==> src/rtl/axi4l_gpio_pkg.sv <==
// Shared types, register map and byte-lane helpers for the AXI4-Lite GPIO slave.
package axi4l_gpio_pkg;

   typedef enum logic [1:0] {
      RESP_OKAY   = 2'b00,
      RESP_SLVERR = 2'b10
   } resp_t;

   typedef enum logic [1:0] {
      W_IDLE   = 2'd0,
      W_HAVE_A = 2'd1,
      W_HAVE_D = 2'd2,
      W_RESP   = 2'd3
   } wr_state_t;

   typedef enum logic [0:0] {
      R_IDLE = 1'b0,
      R_RESP = 1'b1
   } rd_state_t;

   // Word index taken from ADDR[4:2]
   localparam logic [2:0] OFF_DATA_OUT = 3'd0;
   localparam logic [2:0] OFF_DIR      = 3'd1;
   localparam logic [2:0] OFF_DATA_IN  = 3'd2;
   localparam logic [2:0] OFF_IRQ_EN   = 3'd3;
   localparam logic [2:0] OFF_IRQ_STAT = 3'd4;

   function automatic logic [31:0] strb_mask(input logic [3:0] strb);
      logic [31:0] m;
      for (int i = 0; i < 4; i++) m[i*8 +: 8] = {8{strb[i]}};
      return m;
   endfunction

   function automatic logic [31:0] apply_wstrb(input logic [31:0] old,
                                                input logic [31:0] wd,
                                                input logic [3:0]  strb);
      logic [31:0] m;
      m = strb_mask(strb);
      return (old & ~m) | (wd & m);
   endfunction

endpackage

==> src/rtl/axi4l_gpio_slave_gpio_in_sync.sv <==
// Two-flop pin synchronizer with a one-cycle rising-edge pulse per bit.
module gpio_in_sync #(
   parameter int unsigned WIDTH = 32
) (
   input  logic             clk,
   input  logic             rst,
   input  logic [WIDTH-1:0] pins,
   output logic [WIDTH-1:0] sync,
   output logic [WIDTH-1:0] rise_c
);

   logic [WIDTH-1:0] meta_q;
   logic [WIDTH-1:0] prev_q;

   always_ff @(posedge clk) begin
      if (rst) begin
         meta_q <= '0;
         sync   <= '0;
         prev_q <= '0;
      end else begin
         meta_q <= pins;
         sync   <= meta_q;
         prev_q <= sync;
      end
   end

   assign rise_c = sync & ~prev_q;

endmodule

==> src/rtl/axi4l_gpio_slave.sv <==
// AXI4-Lite subordinate holding the GPIO register file (out, dir, in, irq enable/status).
module axi4l_gpio_slave
   import axi4l_gpio_pkg::*;
#(
   parameter int unsigned ADDR_WIDTH = 8,
   parameter int unsigned DATA_WIDTH = 32,
   parameter int unsigned GPIO_WIDTH = 32
) (
   input  logic                    clk,
   input  logic                    rst,
   input  logic [ADDR_WIDTH-1:0]   AWADDR,
   input  logic                    AWVALID,
   output logic                    AWREADY,
   input  logic [DATA_WIDTH-1:0]   WDATA,
   input  logic [DATA_WIDTH/8-1:0] WSTRB,
   input  logic                    WVALID,
   output logic                    WREADY,
   output logic [1:0]              BRESP,
   output logic                    BVALID,
   input  logic                    BREADY,
   input  logic [ADDR_WIDTH-1:0]   ARADDR,
   input  logic                    ARVALID,
   output logic                    ARREADY,
   output logic [DATA_WIDTH-1:0]   RDATA,
   output logic [1:0]              RRESP,
   output logic                    RVALID,
   input  logic                    RREADY,
   input  logic [GPIO_WIDTH-1:0]   gpio_in,
   output logic [GPIO_WIDTH-1:0]   gpio_out,
   output logic [GPIO_WIDTH-1:0]   gpio_oe,
   output logic                    irq
);

   localparam int unsigned STRB_WIDTH = DATA_WIDTH / 8;

   wr_state_t wr_state, wr_next;
   rd_state_t rd_state, rd_next;

   logic [ADDR_WIDTH-1:0] awaddr_q;
   logic [DATA_WIDTH-1:0] wdata_q;
   logic [STRB_WIDTH-1:0] wstrb_q;

   logic                  wr_commit;
   logic [ADDR_WIDTH-1:0] wr_addr_c;
   logic [DATA_WIDTH-1:0] wr_data_c;
   logic [STRB_WIDTH-1:0] wr_strb_c;
   logic [2:0]            wr_idx;
   logic                  wr_ok;

   logic [2:0]            rd_idx;
   logic                  rd_ok;
   logic [DATA_WIDTH-1:0] rd_val;

   logic [GPIO_WIDTH-1:0] data_out_q, dir_q, irq_en_q, irq_stat_q;
   logic [GPIO_WIDTH-1:0] in_sync, in_rise, stat_clr;

   logic aw_hs, w_hs, ar_hs;
   logic unused_addr_lsbs;

   assign aw_hs = AWVALID & AWREADY;
   assign w_hs  = WVALID & WREADY;
   assign ar_hs = ARVALID & ARREADY;

   gpio_in_sync #(.WIDTH(GPIO_WIDTH)) u_sync (
      .clk    (clk),
      .rst    (rst),
      .pins   (gpio_in),
      .sync   (in_sync),
      .rise_c (in_rise)
   );

   // Write FSM state register
   always_ff @(posedge clk) begin
      if (rst) wr_state <= W_IDLE;
      else     wr_state <= wr_next;
   end

   // Write next state; selects live bus fields or latched halves for the commit
   always_comb begin
      wr_next   = wr_state;
      wr_commit = 1'b0;
      wr_addr_c = awaddr_q;
      wr_data_c = wdata_q;
      wr_strb_c = wstrb_q;
      case (wr_state)
         W_IDLE: begin
            if (aw_hs && w_hs) begin
               wr_commit = 1'b1;
               wr_addr_c = AWADDR;
               wr_data_c = WDATA;
               wr_strb_c = WSTRB;
               wr_next   = W_RESP;
            end else if (aw_hs) begin
               wr_next = W_HAVE_A;
            end else if (w_hs) begin
               wr_next = W_HAVE_D;
            end
         end
         W_HAVE_A: begin
            if (w_hs) begin
               wr_commit = 1'b1;
               wr_data_c = WDATA;
               wr_strb_c = WSTRB;
               wr_next   = W_RESP;
            end
         end
         W_HAVE_D: begin
            if (aw_hs) begin
               wr_commit = 1'b1;
               wr_addr_c = AWADDR;
               wr_next   = W_RESP;
            end
         end
         W_RESP: begin
            if (BREADY) wr_next = W_IDLE;
         end
         default: wr_next = W_IDLE;
      endcase
   end

   assign wr_idx = wr_addr_c[4:2];
   assign wr_ok  = (wr_addr_c[ADDR_WIDTH-1:5] == '0) && (wr_idx <= OFF_IRQ_STAT)
                   && (wr_idx != OFF_DATA_IN);

   // Write channel registered outputs and latched halves
   always_ff @(posedge clk) begin
      if (rst) begin
         AWREADY  <= 1'b0;
         WREADY   <= 1'b0;
         BVALID   <= 1'b0;
         BRESP    <= RESP_OKAY;
         awaddr_q <= '0;
         wdata_q  <= '0;
         wstrb_q  <= '0;
      end else begin
         AWREADY <= (wr_next == W_IDLE) || (wr_next == W_HAVE_D);
         WREADY  <= (wr_next == W_IDLE) || (wr_next == W_HAVE_A);
         BVALID  <= (wr_next == W_RESP);
         if (wr_commit) BRESP <= wr_ok ? RESP_OKAY : RESP_SLVERR;
         if (aw_hs) awaddr_q <= AWADDR;
         if (w_hs) begin
            wdata_q <= WDATA;
            wstrb_q <= WSTRB;
         end
      end
   end

   assign stat_clr = (wr_commit && wr_ok && (wr_idx == OFF_IRQ_STAT))
                     ? GPIO_WIDTH'(wr_data_c & strb_mask(wr_strb_c)) : '0;

   // Register file; a new edge in the same cycle as a W1C keeps the bit set
   always_ff @(posedge clk) begin
      if (rst) begin
         data_out_q <= '0;
         dir_q      <= '0;
         irq_en_q   <= '0;
         irq_stat_q <= '0;
         irq        <= 1'b0;
      end else begin
         if (wr_commit && wr_ok) begin
            case (wr_idx)
               OFF_DATA_OUT: data_out_q <= GPIO_WIDTH'(apply_wstrb(32'(data_out_q), wr_data_c, wr_strb_c));
               OFF_DIR:      dir_q      <= GPIO_WIDTH'(apply_wstrb(32'(dir_q), wr_data_c, wr_strb_c));
               OFF_IRQ_EN:   irq_en_q   <= GPIO_WIDTH'(apply_wstrb(32'(irq_en_q), wr_data_c, wr_strb_c));
               default: ;
            endcase
         end
         irq_stat_q <= (irq_stat_q & ~stat_clr) | in_rise;
         irq        <= |(irq_stat_q & irq_en_q);
      end
   end

   assign gpio_out = data_out_q;
   assign gpio_oe  = dir_q;

   // Read FSM state register
   always_ff @(posedge clk) begin
      if (rst) rd_state <= R_IDLE;
      else     rd_state <= rd_next;
   end

   always_comb begin
      rd_next = rd_state;
      case (rd_state)
         R_IDLE:  if (ar_hs) rd_next = R_RESP;
         R_RESP:  if (RREADY) rd_next = R_IDLE;
         default: rd_next = R_IDLE;
      endcase
   end

   assign rd_idx = ARADDR[4:2];
   assign rd_ok  = (ARADDR[ADDR_WIDTH-1:5] == '0) && (rd_idx <= OFF_IRQ_STAT);

   // Read mux samples pre-write register values
   always_comb begin
      rd_val = '0;
      case (rd_idx)
         OFF_DATA_OUT: rd_val = DATA_WIDTH'(data_out_q);
         OFF_DIR:      rd_val = DATA_WIDTH'(dir_q);
         OFF_DATA_IN:  rd_val = DATA_WIDTH'(in_sync);
         OFF_IRQ_EN:   rd_val = DATA_WIDTH'(irq_en_q);
         OFF_IRQ_STAT: rd_val = DATA_WIDTH'(irq_stat_q);
         default:      rd_val = '0;
      endcase
      if (!rd_ok) rd_val = '0;
   end

   always_ff @(posedge clk) begin
      if (rst) begin
         ARREADY <= 1'b0;
         RVALID  <= 1'b0;
         RDATA   <= '0;
         RRESP   <= RESP_OKAY;
      end else begin
         ARREADY <= (rd_next == R_IDLE);
         RVALID  <= (rd_next == R_RESP);
         if (ar_hs) begin
            RDATA <= rd_val;
            RRESP <= rd_ok ? RESP_OKAY : RESP_SLVERR;
         end
      end
   end

   assign unused_addr_lsbs = ^{wr_addr_c[1:0], ARADDR[1:0]};

endmodule

==> config.mk <==
export PLATFORM = ihp-sg13g2
export DESIGN_NAME = axi4l_gpio_slave
export DESIGN_NICKNAME = d
export VERILOG_FILES = /design/src/rtl/axi4l_gpio_pkg.sv /design/src/rtl/axi4l_gpio_slave_gpio_in_sync.sv /design/src/rtl/axi4l_gpio_slave.sv
export SDC_FILE = /design/constraint.sdc
export NUM_CORES = 1
export LEC_CHECK = 0
export ABC_AREA = 1
export BUFFER_PORTS_ARGS = -buffer_cell sg13g2_buf_2
export CAP_MARGIN = 20
export CORE_MARGIN = 20
export CORE_UTILIZATION = 53
export CTS_BUF_LIST = sg13g2_buf_4 sg13g2_buf_8
export CTS_CLUSTER_SIZE = 4
export DETAILED_ROUTE_END_ITERATION = 12
export GPL_TIMING_DRIVEN = 0
export PLACE_DENSITY_LB_ADDON = 0.08
export SLEW_MARGIN = 20
export SYNTH_ARGS = -nofsm -noshare
export SYNTH_HDL_FRONTEND = slang
export SYNTH_SLANG_ARGS = --single-unit
==> constraint.sdc <==
create_clock -name clk -period 1.34 [get_ports clk]
set_input_delay 0.067 -clock clk [delete_from_list [all_inputs] [get_ports clk]]
set_output_delay 0.067 -clock clk [all_outputs]
set_load 0.03 [all_outputs]
# Word level (Yosys, flattened, before mapping)
# Index checks and enable logic that the tools add are counted.
# Widths: inputs -> output; s select.
[op_classes]
order_cmp = 2
eq_ne = 14
n_mux = 28
n_bitwise = 19
reduce_logical = 18
[ops]
columns = ["operator", "count"]
rows = [
  ["$and 32x32->32", 7],
  ["$pmux 32 s5", 1],
  ["$mux 32", 4],
  ["$or 32x32->32", 4],
  ["$not 32->32", 3],
  ["$pmux 32 s2", 1],
  ["$reduce_or 32->1", 1],
  ["$mux 2", 8],
  ["$mux 8", 2],
  ["$pmux 8 s2", 1],
  ["$logic_not 3->1", 4],
  ["$eq 3x2->1 const B", 3],
  ["$eq 2x2->1 const B", 4],
  ["$mux 4", 2],
  ["$pmux 2 s4", 1],
  ["$pmux 4 s2", 1],
  ["$eq 3x1->1 const B", 2],
  ["$eq 3x3->1 const B", 2],
  ["$le 3x3->1 const B", 2],
  ["$logic_and 1x1->1", 6],
  ["$reduce_and 2->1", 3],
  ["$mux 1", 5],
  ["$eq 2x1->1 const B", 2],
  ["$logic_not 2->1", 2],
  ["other kinds (6)", 10],
]
[totals]
ff_bits = 312
wordCells = 101

# Longest topological paths before layout
# Gate-level depths: netlist of run 1.
[logic_depth]
ltp_word = 13
ltp_mapped = 14

# Modules after synthesis
# From an unflattened synthesis of run 1, not the netlist that was laid out.
[hier_totals]
cells_unflattened = 1906
hier_area_um2 = 28410.9
[modules_own_cells]
columns = ["mod", "n_inst", "cells_per_inst", "area_each_um2"]
rows = [
  ["axi4l_gpio_slave", 1, 1574, 21781.1],
  ["gpio_in_sync", 1, 332, 6629.8],
]

# Worst setup path before layout of run 1
# OpenSTA, ideal clock, no wires.
[synth_path]
path_kind = "reg2reg"
start = "register AWREADY"
end = "register irq_stat_q[30]"
arrival_time_ps = 1313
required_ps = 1220
path_slack_ps = -92
stages_incl_launch_ff = 13
path_buffers = 1
synth_period_minus_slack_ps = 1432
path_cell_list = "dfrbpq_1 nand2_2 nor2_2 nor2b_2 nor2b_2 nor2b_1 nor2_2 nand2_2 nor3_2 buf_8 nand2_2 nand3_1 nand2_1"
[synth_via]
elab_chain_len = 13
[synth_lines]
columns = ["element", "line_no", "rtl"]
rows = [
  ["start: declaration", "axi4l_gpio_slave.sv:13", "output logic AWREADY,"],
  ["start signal: assignment", "axi4l_gpio_slave.sv:136", "AWREADY <= (wr_next == W_IDLE) || (wr_next == W_HAVE_D);"],
  ["$and 1x1->1 *", "axi4l_gpio_slave.sv:60", "assign aw_hs = AWVALID & AWREADY;"],
  ["$logic_and 1x1->1", "axi4l_gpio_slave.sv:87", "if (aw_hs && w_hs) begin"],
  ["$mux 8", "axi4l_gpio_slave.sv:87", ""],
  ["$pmux 8 s2", "axi4l_gpio_slave.sv:85", "case (wr_state)"],
  ["$le 3x3->1 or $logic_not 3->1 (tied branches)", "axi4l_gpio_slave.sv:122", "assign wr_ok = (wr_addr_c[ADDR_WIDTH-1:5] == '0) && (wr_idx <= OFF_IRQ_STAT)"],
  ["$logic_and 1x1->1", "axi4l_gpio_slave.sv:122", ""],
  ["$logic_and 1x1->1", "axi4l_gpio_slave.sv:123", "&& (wr_idx != OFF_DATA_IN);"],
  ["$logic_and 1x1->1 (2 in a row)", "axi4l_gpio_slave.sv:148", "assign stat_clr = (wr_commit && wr_ok && (wr_idx == OFF_IRQ_STAT))"],
  ["$mux 32 *", "axi4l_gpio_slave.sv:149", "? GPIO_WIDTH'(wr_data_c & strb_mask(wr_strb_c)) : '0;"],
  ["$not 32->32 *", "axi4l_gpio_slave.sv:168", "irq_stat_q <= (irq_stat_q & ~stat_clr) | in_rise;"],
  ["$and 32x32->32 *", "axi4l_gpio_slave.sv:168", ""],
  ["$or 32x32->32 *", "axi4l_gpio_slave.sv:168", ""],
  ["end signal: assignment", "axi4l_gpio_slave.sv:168", ""],
  ["end: declaration", "axi4l_gpio_slave.sv:54", "logic [GPIO_WIDTH-1:0] data_out_q, dir_q, irq_en_q, irq_stat_q;"],
]
# Mark *: on every way between the ends. The rest lies on a longest branch, timed or not.
# A chain may end at the register's enable or synchronous reset.

# Worst setup path in the final report of run 1
[layout_path]
start = "register WREADY"
end = "register dir_q[23] (netlist: gpio_oe[23])"
[layout_via]
elab_chain_len = 9
[layout_lines]
columns = ["element", "line_no", "rtl"]
rows = [
  ["start: declaration", "axi4l_gpio_slave.sv:17", "output logic WREADY,"],
  ["start signal: assignment", "axi4l_gpio_slave.sv:137", "WREADY <= (wr_next == W_IDLE) || (wr_next == W_HAVE_A);"],
  ["$and 1x1->1 *", "axi4l_gpio_slave.sv:61", "assign w_hs = WVALID & WREADY;"],
  ["$logic_and 1x1->1", "axi4l_gpio_slave.sv:87", ""],
  ["$mux 8", "axi4l_gpio_slave.sv:87", ""],
  ["$pmux 8 s2", "axi4l_gpio_slave.sv:85", ""],
  ["$le 3x3->1 or $logic_not 3->1 (tied branches)", "axi4l_gpio_slave.sv:122", ""],
  ["$logic_and 1x1->1", "axi4l_gpio_slave.sv:122", ""],
  ["$logic_and 1x1->1", "axi4l_gpio_slave.sv:123", ""],
  ["$logic_and 1x1->1", "axi4l_gpio_slave.sv:160", "if (wr_commit && wr_ok) begin"],
  ["$reduce_and 2->1 (no source line)", "--", ""],
  ["end signal: assignment", "axi4l_gpio_slave.sv:163", "OFF_DIR: dir_q <= GPIO_WIDTH'(apply_wstrb(32'(dir_q), wr_data_c, wr_strb_c));"],
  ["end: declaration", "axi4l_gpio_slave.sv:54", ""],
]
# Marked as above.

==> qor.yml, run 1 <==
skew_ns: 0.0128
end_kind: "flip-flop"
drc: 0
grt_antenna_before_repair: 0
hpwl_mm: 58.4
total_power_w: 0.0233
syn-mean-instance-area_um2: 15.9
count_of_distinct_cell_types_in_the_synthesized_netlist: 30
finalHoldViolations: 0
drt_iter0_markers: 1128
setup_viol_count_final: 128
gp_congestion: 0.554
critPathMaxStageDelay_ns: 0.19
synth_area_leaders: "dfrbpq_1 55%, nand2_1 8.0%, nor2b_1 7.6%"
wirelength_mm: 77.4
max_slew.worst_pin.slew_ns: 0.493
mostFrequentLayoutCells: "308 x tiehi, 306 x dfrbpq_1, 297 x nand2_1"
floorplan.die.width_um: 267
area_growth_from_synthesis_to_layout_pct: 42.6
crit_top_cell: "nor2b_2"
crit_buf_inv: 4
antenna-diode-count: 0
timing.fmax_mhz: 610
globalRouteTotalUtil_pct: 13.7
core-area_mm2: 0.0506
netlist_area_mm2: 0.0274
floorplan.rows: 59
cts_tree: "built"
hold_path.class: "primary input to flip-flop"
place.port_buffers: 188
synth_cells: 1721
cts.reportedPaths.clkPinSlew_ns: 0.03
synth_seq_cells: 308
drt-pass1-iter-count: 5
antenna_left: 0
fraction_of_final_layout_cells_with_drive_strength_greater_than_1_pct: 23.2
netlist.area_leader.share_pct: 55.1
dominantRegCellSynth: "dfrbpq_1"
layout_commonest_cell: "tiehi"
vias: 14505
critPathArrivalTime_ns: 1.84
result_of_the_run: "complete, but fails checks"
number_of_global_route_vias_before_repair: 14224
grt_start_max_net_pins: 17
rsz0062_at_grt: "true"
max_cap_violations: 0
worst-endpoint-required_ns: 1.54
dp_worst_setup_slack_ns: -1.10
insertion_delay_ns: 0.33
max_fanout_violation_count: 1
ys.warnings.count: 1
cts.htree.levels: 4
synth-seq-area-share_pct: 55.1
top_level_ports: 197
worst_setup_path_start_kind: "flip-flop"
critical_path_peak_fanout: 8
wl_per_cell_um: 30.2
violated_checks: "max-fanout violations, negative setup slack"
timing.setup.critical_path_class: "flip-flop to flip-flop"
global_route_wire_length_before_repair_mm: 111
post_drt_via_cell_ratio: 5.66
numCtsBuffers: 94
fp.dieArea_mm2: 0.0714
tap_cells: 0
cell_at_the_root_of_the_clock_tree: "buf_8"
min_tclk_post_route_ns: 1.64
layout.nets: 2648
start_util_pct: 54.0
synthDominantAreaCellType: "dfrbpq_1"
period_share_pct: 122
slowest_stage_cell_on_the_critical_path: "dfrbpq_2"
cts.sinks: 308
post-route-worst-setup-slack_ns: -0.299
globalRoute.totalOverflow: 0
p_per_area_mw_per_mm2: 597
die_h_um: 267
finalMaxSlewViolations: 0
top_cell_family_by_delay_on_the_critical_path: "simple AND/OR/NAND/NOR gates"
worstPathCellList: "nand2_2 -> buf_16 -> nor2_2 -> nor2b_2 -> nor2b_2 -> nor2b_2 -> nor2_2 -> nand2_2 -> buf_1 -> nor3_2 -> buf_8 -> buf_16 -> nand2_2 -> nand2b_1 -> nor2b_2"
slew-limit-headroom_pct: 80.3
vdd_drop_max_uv: 13800
final_core_util_pct: 77.1
lkg_pwr_nw: 1070
cts-root-to-sink-buffers: 3
-- report_power, final --
part | switching [W] | internal, W
sequential | 0.0000894 | 0.0128
clock | 0.00294 | 0.00529
combinational | 0.00114 | 0.00106
-- final cells by class --
| cell class | count | area [um2] |
|---|---|---|
| multi-input combinational | 1244 | 11300 |
| timing repair buffer | 438 | 6060 |
| buffer | 102 | 1620 |
| sequential | 308 | 15100 |
| clock buffer | 97 | 2290 |
| fill | 2074 | 11600 |
| clock inverter | 3 | 16.3 |
| tie | 310 | 2250 |
| inverter | 59 | 385 |
-- what timing repair did --
item | CTS | global route
setup endpoints to repair | 182 | 161
endpoints found under the hold margin | 72 | 1
gates resized for setup | 311 | 60
setup buffers | 57 | 23
pin swaps | 60 | 37
hold buffers | 69 | 1
-- path summary, 6_finish.rpt --
check / start / endpoint / slack (ns) / cells past startpoint
max reg2reg: WREADY / gpio_oe[23] / -0.30 / 15
min reg2reg: u_sync.meta_q[27] / u_sync.sync[27] / 0.26 / 1
min: AWVALID / awaddr_q[3] / 0.03 / 3
max: WREADY / gpio_oe[23] / -0.30 / 15
-- Yosys cell counts, types with 5 or more instances --
cell	instances
buf_1	65
nand2b_1	129
nand2_1	302
dfrbpq_1	308
o21ai_1	31
a21oi_1	55
nor2b_1	229
nor2_2	5
a22oi_1	74
nor3_1	19
nand4_1	15
buf_8	6
nand2_2	49
buf_2	23
buf_4	14
and3_1	6
and2_1	44
nand3_1	162
inv_1	53
nor2_1	110
-- layer usage --
layer / track usage [%] / up-vias / wire length, um
Metal5: 0 / - / 222
Metal4: 0.979 / 18 / 5130
Metal3: 21.5 / 693 / 33100
Metal2: 33.8 / 6588 / 38900
Metal1: - / 7206 / -
-- state kept, by name (all words and copies together), names as in the netlist, 2 cells and up --
name	flops
awaddr_q	6
gpio_out	32
wr_state	2
gpio_oe	32
RDATA	32
irq_stat_q	32
wstrb_q	4
u_sync.meta_q	32
u_sync.sync	32
irq_en_q	32
u_sync.prev_q	32
wdata_q	32
-- through the flow --
step | instance area [um2] | std cells | hold slack, ns | TNS (ns)
final | 39000 | 2561 | 0.0272 | -31.89
after global routing | 39000 | 2561 | 0.00185 | -45.44
after CTS | 38500 | 2540 | 0.00236 | -29.61
after detailed placement | 32100 | 2321 | 0.221 | -150.70
after global placement | 31400 | 2217 | 0.221 | -40.72
after floorplan | 29600 | 2029 | 0.157 | -1.37
-- worst reg2reg max path, stage delays in order, from the launching register on --
cell and delay (ns):
dfrbpq_2 0.19, nand2_2 0.09, buf_16 0.10, nor2_2 0.08, nor2b_2 0.06, nor2b_2 0.08
nor2b_2 0.05, nor2_2 0.09, nand2_2 0.08, buf_1 0.09, nor3_2 0.09, buf_8 0.10
buf_16 0.08, nand2_2 0.13, nand2b_1 0.08, nor2b_2 0.11
-- kinds of logic (layout without fill, tap and decap cells) --
kind of cell,Yosys count,after routing,synth area share [%]
other,2,310,0.0530
muxes,2,2,0.133
AOI/OAI and AO/OA,160,160,5.78
and+or+nand+nor,1082,1082,33.9
buffers and inverters,167,699,5.01
DFF,308,308,55.1
(Power assumes the default switching activity.)
==> inputs of run 2 (changes only) <==
==> constraint.sdc (replaced) <==
create_clock -name clk -period 1.34 [get_ports clk]
set_input_delay 0.134 -clock clk [delete_from_list [all_inputs] [get_ports clk]]
set_output_delay 0.134 -clock clk [all_outputs]
set_load 0.03 [all_outputs]
==> run 2 against run 1 <==
Compared with the run above:
- the flow still finishes with violations (max-fanout violations, negative setup slack)
- die area is the same
- critical path depth up 2
- largest cell class unchanged
- design area shrank 1.3%
- clock skew down 0.00079 ns
- global-route usage is 0.098 points lower
- flip-flop and latch count unchanged
==> qor.yml, run 2 (synthesis results as in run 1) <==
final_instance_area_mm2: 0.0385
skew_ns: 0.0121
critPathArrivalTime_ns: 1.86
fraction_of_final_layout_cells_with_drive_strength_greater_than_1_pct: 23.5
placed_cells: 2321
worst_hold_slack_ns: 0.0450
hpwl_mm: 58.4
finalHoldViolations: 0
antenna-diode-count: 0
worst_setup_path_start_kind: "flip-flop"
cts-root-to-sink-buffers: 3
post-route-worst-setup-slack_ns: -0.305
seqCellArea_mm2: 0.0151
drc: 0
core-area_mm2: 0.0506
violated_checks: "max-fanout violations, negative setup slack"
setup_viol_count_final: 130
timing.setup.critical_path_class: "flip-flop to flip-flop"
worst_r2r_startpoint: "WREADY"
lkg_pwr_nw: 1090
max_fanout_violation_count: 1
drt-pass1-iter-count: 5
drt_iter0_markers: 1110
floorplan.die.width_um: 267
end_kind: "flip-flop"
max_slew.worst_pin.slew_ns: 0.365
hold_path.class: "primary input to flip-flop"
cts_tree: "built"
worst_r2r_path_depth: 17
tap_cells: 0
wl_per_cell_um: 30.2
finalMaxSlewViolations: 0
total_power_w: 0.0232
cell_at_the_root_of_the_clock_tree: "buf_8"
place.port_buffers: 188
global_route_wire_length_before_repair_mm: 110
area_growth_from_synthesis_to_layout_pct: 40.7
layout.nets: 2619
grt_antenna_before_repair: 0
period_share_pct: 123
globalRouteTotalUtil_pct: 13.6
instances_no_fill: 2532
cts.htree.levels: 4
timing.fmax_mhz: 608
place_area_mm2: 0.0321
reg2reg_to: "gpio_out[6]"
numCtsBuffers: 94
result_of_the_run: "complete, but fails checks"
insertion_delay_ns: 0.33
critical_path_peak_fanout: 6
multiInputGateArea_mm2: 0.0113
die_h_um: 267
start_util_pct: 54.0
wirelength_mm: 76.5
gr-usage-metal2_pct: 33.5
grt.metal4_usage_pct: 1.04
critPathMaxStageDelay_ns: 0.18
slowest_stage_cell_on_the_critical_path: "dfrbpq_2"
groute.layer.metal3.usage_pct: 21.3
globalRoute.totalOverflow: 0
post_drt_via_cell_ratio: 5.65
top_level_ports: 197
gp_congestion: 0.554
cts.reportedPaths.clkPinSlew_ns: 0.02
number_of_global_route_vias_before_repair: 14090
grt_start_max_net_pins: 17
cts.sinks: 308
worst_setup_ep: "gpio_out[6]"
worst-endpoint-required_ns: 1.55
antenna_left: 0
layout_commonest_cell: "tiehi"
crit_path_start: "WREADY"
mostFrequentLayoutCells: "308 x tiehi, 306 x dfrbpq_1, 300 x nand2_1"
max_cap_violations: 0
fp.dieArea_mm2: 0.0714
min_tclk_post_route_ns: 1.65
vdd_drop_max_uv: 13800
slew-limit-headroom_pct: 85.4
vias: 14306
floorplan.rows: 59
rsz0062_at_grt: "true"
regToRegSetupSlack_ns: -0.31
worstPathCellList: "nand2_2 -> buf_16 -> buf_8 -> buf_8 -> buf_1 -> a21oi_2 -> nand2_1 -> o21ai_1 -> nor2_2 -> buf_8 -> inv_8 -> buf_16 -> buf_16 -> buf_1 -> nand3_1 -> nand2_1 -> nor2b_1"
grt-busiest-layer: "Metal2"
p_per_area_mw_per_mm2: 603
filler_cell_count: 2142
run 2: changes by cell type in the layout (fill, tap and decap cells not counted), sizes merged:
| cell | previous run | this run |
|---|---|---|
| dlygate4sd3 | 70 | 36 |
| buf | 567 | 572 |
run 2: worst max-delay path, delay by kind of cell (launching register included):
kind,cells,cell delay [ns]
compound gates,2,0.19
buf+inv,9,0.69
simple gates,6,0.47
flops,1,0.18
run 2: report_power, final:
part | internal, W | switching (W)
clock network | 0.00529 | 0.00293
registers | 0.0128 | 0.0000898
logic | 0.00101 | 0.00112
run 2: worst min path at each step:
stage / startpoint / slack [ns] / endpoint / cells past startpoint
final: BREADY / 0.04 / WREADY / 3
after global routing: AWADDR[2] / 0.04 / awaddr_q[2] / 3
after CTS: BREADY / 0.02 / WREADY / 3
after floorplan: gpio_in[0] / 0.22 / u_sync.meta_q[0] / 1
after detailed placement: u_sync.meta_q[26] / 0.25 / u_sync.sync[26] / 1
after global placement: u_sync.meta_q[26] / 0.25 / u_sync.sync[26] / 1
run 2: repair_timing:
| action | 4_1_cts | 5_1_grt |
|---|---|---|
| setup buffers | 57 | 26 |
| pin swaps | 60 | 26 |
| gates resized for setup | 315 | 57 |
| hold buffers | 36 | 0 |
| endpoints found under the hold margin | 36 | 0 |
| endpoints found under the setup margin | 184 | 193 |
run 2: per-layer routing:
| metal | wire, um | vias up |
|---|---|---|
| Metal1 | - | 7153 |
| Metal2 | 38600 | 6470 |
| Metal3 | 33000 | 667 |
| Metal4 | 4830 | 16 |
| Metal5 | 51 | - |
run 2: final cells by class:
cell class / count / area share (%)
inverters: 59 / 1.01
multi-input cells: 1244 / 29.4
clock buffers: 97 / 5.94
plain buffers: 102 / 4.18
tie cells: 310 / 5.84
repair buffers: 409 / 14.4
flip-flops and latches: 308 / 39.2
clock inverters: 3 / 0.0424
run 2: metrics by stage:
stage          utilization [%]  setup slack (ns)  setup TNS, ns
5_1_grt                   76.1            -0.384         -43.94
6_report                  76.1            -0.305         -30.53
2_1_floorplan                -           -0.0456          -1.37
3_3_place_gp              61.9            -0.460         -44.35
4_1_cts                   75.1            -0.294         -29.61
3_5_place_dp              63.4             -1.11        -158.49
==> inputs of run 3 (changes only) <==
--- a/config.mk
+++ b/config.mk
@@ -8,8 +8,8 @@
 export ABC_AREA = 1
 export BUFFER_PORTS_ARGS = -buffer_cell sg13g2_buf_2
 export CAP_MARGIN = 20
-export CORE_MARGIN = 20
-export CORE_UTILIZATION = 53
+export CORE_MARGIN = 17
+export CORE_UTILIZATION = 59
 export CTS_BUF_LIST = sg13g2_buf_4 sg13g2_buf_8
 export CTS_CLUSTER_SIZE = 4
 export DETAILED_ROUTE_END_ITERATION = 12
==> constraint.sdc (replaced) <==
create_clock -name clk -period 1.8 [get_ports clk]
set_input_delay 0.18 -clock clk [delete_from_list [all_inputs] [get_ports clk]]
set_output_delay 0.18 -clock clk [all_outputs]
set_load 0.03 [all_outputs]
==> run 3 against run 2 <==
Compared with the run above:
- the run ends with max-fanout violations unresolved
- sequential power is 26% lower
- die area is 13% lower
- count of clock-buffer cells in the layout stayed put
- register-to-register slack better by 0.36 ns
- sequential share of layout area is 3.1 points higher
- setup slack better by 0.36 ns
- combinational power is 43% lower
- flip-flop and latch count stayed put
- global-route usage is 1.5 points higher
- via count is 1.7% lower
- hold slack worse by 0.0047 ns
- utilization is 2.3 points higher
- critical path type unchanged
==> qor.yml, run 3 (synthesis results as in run 1) <==
max_fanout_violation_count: 1
slowest_stage_cell_on_the_critical_path: "dfrbpq_2"
floorplan.die.width_um: 249
finalHoldViolations: 0
swShare_pct: 17.4
layout_commonest_cell: "tiehi"
grt_start_max_net_pins: 17
fraction_of_final_layout_cells_with_drive_strength_greater_than_1_pct: 19.1
worst_setup_path_start_kind: "flip-flop"
result_of_the_run: "complete, but fails checks"
top_level_ports: 197
numCtsBuffers: 94
period_share_pct: 96.9
final_instance_area_mm2: 0.0357
vdd_drop_max_uv: 5280
skew_ns: 0.0133
mostFrequentLayoutCells: "308 x tiehi, 306 x dfrbpq_1, 302 x nand2_1"
violated_checks: "max-fanout violations"
die_h_um: 249
end_kind: "flip-flop"
wl_per_cell_um: 29.2
antenna-diode-count: 0
finalMaxSlewViolations: 0
min_tclk_post_route_ns: 1.74
setup_viol_count_final: 0
cts.htree.levels: 4
dp_worst_setup_slack_ns: -0.768
place_area_mm2: 0.0321
drt_iter0_markers: 1067
globalRoute.totalOverflow: 0
timing.fmax_mhz: 574
instances_no_fill: 2476
post-route-worst-setup-slack_ns: 0.0565
max_cap_violations: 0
sequentialPowerShare_pct: 56.8
total_power_w: 0.0169
worst-endpoint-required_ns: 2.02
p_sw_w: 0.00294
cts-root-to-sink-buffers: 3
lkg_pwr_nw: 855
detailroute.wirelength.metal4_mm: 5.55
timing.setup.critical_path_class: "flip-flop to flip-flop"
drc: 0
fp.dieArea_mm2: 0.0622
insertion_delay_ns: 0.34
critPathMaxStageDelay_ns: 0.18
antenna_left: 0
top_cell_family_by_delay_on_the_critical_path: "buffers and inverters"
drt-pass1-iter-count: 5
number_of_global_route_vias_before_repair: 13860
cts_tree: "built"
gp_congestion: 0.515
critPathArrivalTime_ns: 1.96
post_drt_via_cell_ratio: 5.68
slew-limit-headroom_pct: 75.4
global_route_wire_length_before_repair_mm: 106
layout.nets: 2566
critical_path_peak_fanout: 8
worstPathCellList: "nand2_2 -> buf_4 -> buf_8 -> nor2_2 -> buf_8 -> nand2_2 -> inv_2 -> nand2_1 -> nand2_1 -> nor2_2 -> buf_8 -> inv_4 -> buf_4 -> buf_2 -> buf_4 -> nand3_1 -> nand2_1 -> nor2b_1"
place.port_buffers: 188
core-area_mm2: 0.0455
globalRouteTotalUtil_pct: 15.2
start_util_pct: 60.1
cts.sinks: 308
area_growth_from_synthesis_to_layout_pct: 30.4
hold_path.class: "primary input to flip-flop"
cts.reportedPaths.clkPinSlew_ns: 0.03
power.clock.fraction_pct: 35.9
wirelength_mm: 72.3
tap_cells: 0
max_slew.worst_pin.slew_ns: 0.618
crit_buf_inv: 9
grt_antenna_before_repair: 0
rsz0062_at_grt: "true"
internal-power_w: 0.0139
detail_route.wirelength.metal2_mm: 35.3
floorplan.rows: 56
cell_at_the_root_of_the_clock_tree: "buf_8"
placed_cells: 2321
vias: 14062
hpwl_mm: 57.5
p_per_area_mw_per_mm2: 473
share_comb_of_total_power_pct: 7.2
metal3_length_mm: 31.2
==> run 3: changes by cell type in the layout (fill, tap and decap cells not counted), sizes merged <==
cell         change
inv              -3
buf             -49
dlygate4sd3      -4
==> run 3: through the flow <==
stage	util (%)	TNS [ns]	hold WS, ns
floorplan	-	0	0.246
CTS	77.5	0	0.0126
global route	78.4	-0.312	0.0284
detailed placement	70.4	-72.04	0.249
finish	78.4	0	0.0402
global placement	68.8	0	0.249
==> run 3: metal layers <==
metal   global-route usage [%]  vias up  part of all wire, %
Metal4                    1.48       20                  7.7
Metal1                       -     7045                    -
Metal3                    23.6      701                   43
Metal5                       0        -                 0.30
Metal2                    37.0     6296                   49
==> run 3: final cells by class <==
| cell class | instances | area, um2 |
|---|---|---|
| tie | 310 | 2250 |
| timing repair buffer | 355 | 3710 |
| sequential | 308 | 15100 |
| buffer | 103 | 978 |
| inverter | 59 | 347 |
| clock buffer | 97 | 2290 |
| fill | 1981 | 9820 |
| multi-input combinational | 1244 | 11000 |
==> run 3: worst paths after layout <==
kind | from | to | slack, ns | cells after the start
min reg2reg | u_sync.meta_q[12] | u_sync.sync[12] | 0.25 | 1
max | WREADY | irq_en_q[30] | 0.06 | 18
min | AWADDR[6] | awaddr_q[6] | 0.04 | 3
max reg2reg | WREADY | irq_en_q[30] | 0.06 | 18
==> run 3: worst reg2reg max path, stage by stage (launching register included) <==
cell	delay, ns
dfrbpq_2	0.18
nand2_2	0.05
buf_4	0.08
buf_8	0.08
nor2_2	0.10
buf_8	0.11
nand2_2	0.09
inv_2	0.07
nand2_1	0.06
nand2_1	0.05
nor2_2	0.07
buf_8	0.10
inv_4	0.03
buf_4	0.11
buf_2	0.10
buf_4	0.12
nand3_1	0.12
nand2_1	0.08
nor2b_1	0.04
==> run 3: power by group through the flow <==
stage	clock network [W]	registers, W	logic, W
final	0.00606	0.00959	0.00122
after global routing	0.00633	0.00960	0.00133
after CTS	0.00604	0.00959	0.00113
after detailed placement	0	0.00966	0.00102
after global placement	0	0.00965	0.000924
after floorplan	0	0.00965	0.000622
==> run 3: repair_timing <==
item,in CTS,in global routing
pin swaps,9,15
setup buffers,9,22
endpoints found under the setup margin,128,123
hold buffers,32,0
gates resized for setup,81,51
endpoints found under the hold margin,32,0
